--- src/rtl/if_prefetch_stage_if.sv ---
// Bus bundle for the instruction-fetch prefetch stage.
//   imem_*       : in-order read port toward instruction memory
//   redirect*    : taken-branch redirect from EX/MEM (single-cycle pulse)
//   out_*        : {instruction, PC+4} toward the IF/ID register, valid/ready
// Modports:
//   master : the fetch stage (drives requests and the IF/ID side)
//   slave  : the environment (memory, branch unit, IF/ID register)
interface if_prefetch_stage_if;
  logic        imem_req;
  logic [31:0] imem_addr;
  logic        imem_valid;
  logic [31:0] imem_rdata;
  logic        redirect;
  logic [31:0] redirect_pc;
  logic        out_valid;
  logic        out_ready;
  logic [31:0] out_instr;
  logic [31:0] out_pc_next;

  modport master (
    output imem_req, imem_addr, out_valid, out_instr, out_pc_next,
    input  imem_valid, imem_rdata, redirect, redirect_pc, out_ready
  );

  modport slave (
    input  imem_req, imem_addr, out_valid, out_instr, out_pc_next,
    output imem_valid, imem_rdata, redirect, redirect_pc, out_ready
  );
endinterface

--- src/rtl/if_prefetch_stage.sv ---
// Instruction-fetch stage with a small prefetch queue.
// Owns the fetch PC, issues in-order reads to instruction memory, buffers the
// returned words and presents {instruction, PC+4} to IF/ID with valid/ready.
// A branch redirect flushes the queue and discards every read still in flight.
// Ports:
//   clk   : rising-edge clock
//   rst_n : asynchronous active-low reset
//   bus   : if_prefetch_stage_if.master (imem request/response, redirect,
//           IF/ID output handshake)
module if_prefetch_stage #(
  parameter logic [31:0] RESET_PC     = 32'h0000_0000,
  parameter int          DEPTH        = 4,
  parameter int          MAX_INFLIGHT = 2
) (
  input logic             clk,
  input logic             rst_n,
  if_prefetch_stage_if.master bus
);

  localparam int PW = $clog2(DEPTH);
  localparam int CW = $clog2(DEPTH + 1);
  localparam int IW = $clog2(MAX_INFLIGHT + 1);
  localparam int FW = (MAX_INFLIGHT > 1) ? $clog2(MAX_INFLIGHT) : 1;

  // Architectural state
  logic [31:0]   fpc_q,      fpc_d;
  logic [PW-1:0] head_q,     head_d;
  logic [PW-1:0] tail_q,     tail_d;
  logic [CW-1:0] count_q,    count_d;
  logic [IW-1:0] inflight_q, inflight_d;
  logic [IW-1:0] drop_q,     drop_d;
  logic [FW-1:0] tag_rd_q,   tag_rd_d;
  logic [FW-1:0] tag_wr_q,   tag_wr_d;

  // Storage: prefetch queue and the pc tag of each outstanding read
  logic [31:0] q_instr [DEPTH];
  logic [31:0] q_pc    [DEPTH];
  logic [31:0] tag_pc  [MAX_INFLIGHT];

  logic issue, resp, drop_word, push, pop, credit_ok, q_nonempty;

  // The tag FIFO depth need not be a power of two, so wrap explicitly.
  function automatic logic [FW-1:0] tag_inc(input logic [FW-1:0] p);
    return (32'(p) == MAX_INFLIGHT - 1) ? '0 : p + 1'b1;
  endfunction

  // Words that will still land in the queue are the live (non-dropped)
  // in-flight reads; reserving room for them means a push never overflows.
  assign credit_ok  = (32'(inflight_q) - 32'(drop_q) + 32'(count_q)) < 32'(DEPTH);
  assign issue      = rst_n && !bus.redirect &&
                      (32'(inflight_q) < 32'(MAX_INFLIGHT)) && credit_ok;
  assign resp       = bus.imem_valid;
  assign drop_word  = resp && (drop_q != '0);
  assign push       = resp && (drop_q == '0) && !bus.redirect;
  assign q_nonempty = (count_q != '0);
  assign pop        = bus.out_valid && bus.out_ready;

  assign bus.imem_req    = issue;
  assign bus.imem_addr   = fpc_q;
  assign bus.out_valid   = q_nonempty && !bus.redirect;
  assign bus.out_instr   = q_nonempty ? q_instr[head_q]      : '0;
  assign bus.out_pc_next = q_nonempty ? q_pc[head_q] + 32'd4 : '0;

  always_comb begin
    // NOTE: every signal gets a default first so no path leaves it unassigned
    // (which would infer a latch).
    fpc_d      = fpc_q;
    head_d     = head_q;
    tail_d     = tail_q;
    count_d    = count_q;
    inflight_d = inflight_q + IW'(issue) - IW'(resp);
    drop_d     = drop_q;
    tag_rd_d   = resp  ? tag_inc(tag_rd_q) : tag_rd_q;
    tag_wr_d   = issue ? tag_inc(tag_wr_q) : tag_wr_q;

    if (bus.redirect) begin
      // Everything outstanding now is stale, except a word returning this
      // very cycle, which is already consumed (and discarded) here.
      fpc_d   = bus.redirect_pc;
      head_d  = '0;
      tail_d  = '0;
      count_d = '0;
      drop_d  = inflight_q - IW'(resp);
    end else begin
      if (issue)     fpc_d  = fpc_q + 32'd4;
      if (drop_word) drop_d = drop_q - 1'b1;
      if (push)      tail_d = tail_q + 1'b1;
      if (pop)       head_d = head_q + 1'b1;
      count_d = count_q + CW'(push) - CW'(pop);
    end
  end

  always_ff @(posedge clk or negedge rst_n) begin
    if (!rst_n) begin
      fpc_q      <= RESET_PC;
      head_q     <= '0;
      tail_q     <= '0;
      count_q    <= '0;
      inflight_q <= '0;
      drop_q     <= '0;
      tag_rd_q   <= '0;
      tag_wr_q   <= '0;
    end else begin
      // NOTE: non-blocking assignments so every register samples the
      // pre-edge value of the others, independent of statement order.
      fpc_q      <= fpc_d;
      head_q     <= head_d;
      tail_q     <= tail_d;
      count_q    <= count_d;
      inflight_q <= inflight_d;
      drop_q     <= drop_d;
      tag_rd_q   <= tag_rd_d;
      tag_wr_q   <= tag_wr_d;
    end
  end

  // NOTE: storage arrays carry no reset; validity is tracked by count_q and
  // the tag pointers, and the outputs are gated to 0 while the queue is empty.
  always_ff @(posedge clk) begin
    if (issue) tag_pc[tag_wr_q] <= fpc_q;
    if (push) begin
      q_instr[tail_q] <= bus.imem_rdata;
      q_pc[tail_q]    <= tag_pc[tag_rd_q];
    end
  end

  // A response with nothing outstanding is a memory protocol violation.
  a_resp_has_inflight : assert property (
    @(posedge clk) disable iff (!rst_n) bus.imem_valid |-> (inflight_q != '0)
  );

  a_push_not_full : assert property (
    @(posedge clk) disable iff (!rst_n) push |-> (32'(count_q) < DEPTH || pop)
  );

endmodule

--- src/flat_wrapper.sv ---
// flat-port wrapper written by rule: the top's interface ports become plain ports
module if_prefetch_stage_flat 
#(
  parameter logic [31:0] RESET_PC     = 32'h0000_0000,
  parameter int          DEPTH        = 4,
  parameter int          MAX_INFLIGHT = 2
)
  (clk, rst_n, bus_imem_req, bus_imem_addr, bus_out_valid, bus_out_instr, bus_out_pc_next, bus_imem_valid, bus_imem_rdata, bus_redirect, bus_redirect_pc, bus_out_ready);
  if_prefetch_stage_if bus_i ();
  input logic clk;
  input logic rst_n;
  output wire logic [$bits(bus_i.imem_req)-1:0] bus_imem_req;
  output wire logic [$bits(bus_i.imem_addr)-1:0] bus_imem_addr;
  output wire logic [$bits(bus_i.out_valid)-1:0] bus_out_valid;
  output wire logic [$bits(bus_i.out_instr)-1:0] bus_out_instr;
  output wire logic [$bits(bus_i.out_pc_next)-1:0] bus_out_pc_next;
  input wire logic [$bits(bus_i.imem_valid)-1:0] bus_imem_valid;
  input wire logic [$bits(bus_i.imem_rdata)-1:0] bus_imem_rdata;
  input wire logic [$bits(bus_i.redirect)-1:0] bus_redirect;
  input wire logic [$bits(bus_i.redirect_pc)-1:0] bus_redirect_pc;
  input wire logic [$bits(bus_i.out_ready)-1:0] bus_out_ready;
  assign bus_imem_req = bus_i.imem_req;
  assign bus_imem_addr = bus_i.imem_addr;
  assign bus_out_valid = bus_i.out_valid;
  assign bus_out_instr = bus_i.out_instr;
  assign bus_out_pc_next = bus_i.out_pc_next;
  assign bus_i.imem_valid = bus_imem_valid;
  assign bus_i.imem_rdata = bus_imem_rdata;
  assign bus_i.redirect = bus_redirect;
  assign bus_i.redirect_pc = bus_redirect_pc;
  assign bus_i.out_ready = bus_out_ready;
  if_prefetch_stage #(.RESET_PC(RESET_PC), .DEPTH(DEPTH), .MAX_INFLIGHT(MAX_INFLIGHT)) u_core (.clk(clk), .rst_n(rst_n), .bus(bus_i));
endmodule
--- config.mk ---
export PLATFORM = ihp-sg13g2
export DESIGN_NAME = if_prefetch_stage_flat
export DESIGN_NICKNAME = d
export VERILOG_FILES = /design/src/rtl/if_prefetch_stage_if.sv /design/src/rtl/if_prefetch_stage.sv /design/src/flat_wrapper.sv
export SDC_FILE = /design/constraint.sdc
export NUM_CORES = 1
export LEC_CHECK = 0
export ABC_AREA = 1
export ABC_CLOCK_PERIOD_IN_PS = 3250
export BUFFER_PORTS_ARGS = -buffer_cell sg13g2_buf_4
export CORE_MARGIN = 20
export CORE_UTILIZATION = 60
export CTS_BUF_LIST = sg13g2_buf_2
export CTS_CLUSTER_DIAMETER = 150
export DETAILED_ROUTE_END_ITERATION = 7
export PLACE_DENSITY_LB_ADDON = 0.25
export SYNTH_ARGS = -nofsm -noshare
export SYNTH_HDL_FRONTEND = slang
export SYNTH_SLANG_ARGS = --single-unit
--- constraint.sdc ---
create_clock -name clk -period 3.25 [get_ports clk]
set_input_delay 0.325 -clock clk [delete_from_list [all_inputs] [get_ports clk]]
set_output_delay 0.325 -clock clk [all_outputs]
set_load 0.05 [all_outputs]
==> out/metrics.csv <==
metric;value;unit
clock_skew;22.6;ps
placed_cell_area;37200;sq um
grt_pass1_vias;15600;
slew_violations;0;
clockBufferDepth;3;
dr.first_iter.drc_count;796;
vias;15500;
worstHoldEndpoint;u_core.bus.imem_addr[4];
p_leak;1.06;uW
clock_latency;480;ps
crit_chain;buf_8 > nand2_2 > nand3_1 > nand2_2 > nor2_2 > nand4_1 > buf_1 > nor3_2 > nand4_1 > nor3_2 > nand4_1 > buf_1 > inv_2 > nand2_2 > inv_2 > nand2_2 > nor2_2 > inv_2 > nor3_2 > buf_1 > nand2_2 > a21oi_2 > and2_1 > buf_8;
syn_to_final_growth;22.6;%
fillerInstances;2266;
fin_ws;-142;ps
reg2reg_slack;300;ps
tns;-777;ps
fin_nets;2793;
fmax;295;MHz
holdPathStages;3;
taps;0;
cpMaxStageDelayCell;dfrbpq_2;
post-route-min-period;3390;ps
cpMostUsedCell;nand2_2;
yosysWarnings;1;
dpl.cell_count;2524;
path_delay_family;simple AND/OR/NAND/NOR gates;
hpwl;49500;microns
synth.yosys.seq_area_share;55.4;%
setup_viol;11;
syn_avg_cell_area;16.1;sq um
hp-class;in2reg;
antenna_cells;0;
sequentialPowerShare;52.1;%
drc_errors;0;
rr_startpoint;u_core.bus.imem_addr[4];
r2r_cells;18;
min_period_over_period;104;%
relSlewSlack;81.6;%
die_h;272;microns
grt_max_degree;9;
clock-root-buffer;buf_2;
ys_ff_latch;365;
grt_usage;11.4;%
core;52600;sq um
std_cell_rows;60;
internal-power;11100;uW
syn_inst;2001;
drv_fanout;0;
synth_area;32300;sq um
worstSetupPathType;reg2out;
rsz0062_at_grt;yes;
ios;167;
htreeDepth;3;
min_from;bus_redirect_pc[4];
crit_buf_inv;8;
avgRoutedWirePerCell;24.2;microns
required;2920;ps
power_density;422;nW/um^2
dieArea;74000;sq um
end_kind;primary output;
violations;negative setup slack;
die_w;272;microns
switching_power;5640;uW
start_util;61.4;%
grt_pass1_wl;102000;microns
startpoint_type;register;
drtPass1Iterations;5;
pwr-share-clk;7.7;%
crit_fanout;4;
ant_nets;0;
swShare;33.7;%
layout-drive-gt1-share;11.2;%
cap_violations;0;
synth_cell_types;30;
drt_wl_total;65900;microns
power_frac_comb;40.2;%
status;finished with violations;
holdWs;59.9;ps
port_buffers;166;
antenna_found_initial;1;
cts_tree;done;
worst_path_largest_cell_delay;260;ps
final_cell_area;39600;sq um
gp_congestion;0.559;
clock-sinks;365;
worstMarginPinSlew;462;ps
crit_arrival;3070;ps
hold_viol_final;0;
post-route-util;75.3;%
avgViaCountPerCell;5.68;
cts_buffers;55;
max-vdd-ir-drop;0.00981;V
r2r-end;u_core.bus.imem_addr[31];
instances_no_fill;2725;
clkTransAtPathRegs;100;ps
overflow;0;
[power by group through the flow]
stage | Sequential [uW] | Combinational (uW) | Clock, uW
3_3_place_gp | 8800 | 5970 | 0
3_5_place_dp | 8860 | 6140 | 0
6_report | 8710 | 6730 | 1290
2_1_floorplan | 8800 | 4070 | 0
4_1_cts | 8710 | 6540 | 1290
5_1_grt | 8800 | 7310 | 1440
[per-layer routing]
layer / global-route usage (%) / part of all wire (%) / vias to the layer above / wire [microns]
Metal5: 0 / 0.15 / - / 96
Metal4: 0.526 / 4.4 / 10 / 2900
Metal3: 18.8 / 45 / 504 / 29800
Metal2: 27.3 / 50 / 7004 / 33100
Metal1: - / - / 7958 / -
[cells in the final DEF, fill, tap and decap left out, types with 5 or more instances in the layout]
cell type        n
a21oi_1        176
a21oi_2          5
a22oi_1         39
and2_1           6
buf_1          249
buf_2           76
buf_4          158
buf_8           17
dfrbpq_1       363
dlygate4sd3_1   54
inv_1          191
inv_2            5
mux2_1          99
nand2_1        326
nand2_2         13
nand2b_1        81
nand3_1         62
nand4_1         10
nor2_1          89
nor2_2          11
nor2b_1         10
nor3_1          11
nor3_2          11
o21ai_1        304
tiehi          320
xnor2_1         18
xor2_1           5
[what timing repair did]
action                                  CTS  global route
gates resized for setup                  42            29
endpoints found under the setup margin   12            20
setup buffers                           108            20
pin swaps                                17            20
endpoints found under the hold margin    16            44
hold buffers                             16            38
[sequential cells by signal (all words and copies together) (netlist names)]
| register | flops |
|---|---|
| u_core.q_instr | 128 |
| u_core.tag_pc | 64 |
| u_core.tag_rd_q | 1 |
| u_core.bus.imem_addr | 32 |
| u_core.head_q | 2 |
| u_core.tag_wr_q | 1 |
| u_core.drop_q | 2 |
| u_core.count_q | 3 |
| u_core.inflight_q | 2 |
| u_core.tail_q | 2 |
| u_core.q_pc | 128 |
[cell families (layout without fill, tap and decap cells)]
logic type | after synthesis | count (layout) | share of synthesized area (%)
multiplexers | 99 | 99 | 5.56
other | 1 | 320 | 0.0225
XOR/XNOR | 23 | 23 | 1.03
flip-flops | 365 | 365 | 55.4
AND/OR/NAND/NOR | 640 | 640 | 16.0
AO/OA/AOI/OAI | 525 | 525 | 15.0
buffers and inverters | 348 | 753 | 7.09
[worst register-to-register path: cells and delay by family, from the launching register on]
kind / cells / stage delay [ps]
buffers and inverters: 1 / 90
flip-flops: 1 / 250
AND/OR/NAND/NOR: 17 / 2490
[synthesized netlist by cell type]
cell type / count / area share [%]
nand2_1: 331 / 7.4
tiehi: 1 / 0.022
buf_2: 5 / 0.14
nor3_1: 13 / 0.37
buf_8: 4 / 0.29
dfrbpq_1: 365 / 55
nor3_2: 9 / 0.45
a221oi_1: 1 / 0.045
inv_1: 193 / 3.3
or2_1: 2 / 0.056
nor2_1: 95 / 2.1
a22oi_1: 39 / 1.3
nor2_2: 5 / 0.17
xor2_1: 5 / 0.22
nand4_1: 10 / 0.34
nor2b_1: 12 / 0.34
nand3b_1: 3 / 0.12
and2_1: 8 / 0.22
xnor2_1: 18 / 0.81
nand2b_1: 81 / 2.3
nand3_1: 62 / 1.7
buf_4: 5 / 0.22
mux2_1: 99 / 5.6
inv_2: 4 / 0.090
a21oi_1: 181 / 5.1
o21ai_1: 304 / 8.5
buf_1: 136 / 3.1
nand2_2: 8 / 0.27
inv_4: 1 / 0.034
nand2b_2: 1 / 0.045
[worst max-delay path by stage]
stage | to | slack (ps) | from | depth (start not counted)
after floorplan | bus_out_pc_next[28] | 510 | u_core.head_q[0] | 20
after global placement | bus_out_pc_next[30] | 190 | u_core.head_q[0] | 19
after detailed placement | bus_out_pc_next[31] | -30 | u_core.head_q[0] | 18
after CTS | bus_out_pc_next[31] | -40 | u_core.head_q[0] | 18
after global routing | bus_out_pc_next[24] | -360 | u_core.head_q[0] | 24
final | bus_out_pc_next[24] | -140 | u_core.head_q[0] | 24
[per-stage QoR]
step | total power (uW) | setup slack [ps]
4_1_cts | 16500 | -38.9
3_3_place_gp | 14800 | 186
5_1_grt | 17500 | -359
2_1_floorplan | 12900 | 514
3_5_place_dp | 15000 | -26.3
6_report | 16700 | -142
[layout make-up]
type                    instances  area, sq um  share of cell area (%)
flip-flops and latches        365        17900                    45.2
repair buffers                497         5560                    14.0
inverters                     198         1100                    2.77
multi-input cells            1287        12200                    30.8
tie cells                     320         2320                    5.86
clock inverters                 1         10.9                  0.0275
clock buffers                  57          517                    1.31
Note: power is estimated with default switching activity, not from simulation.
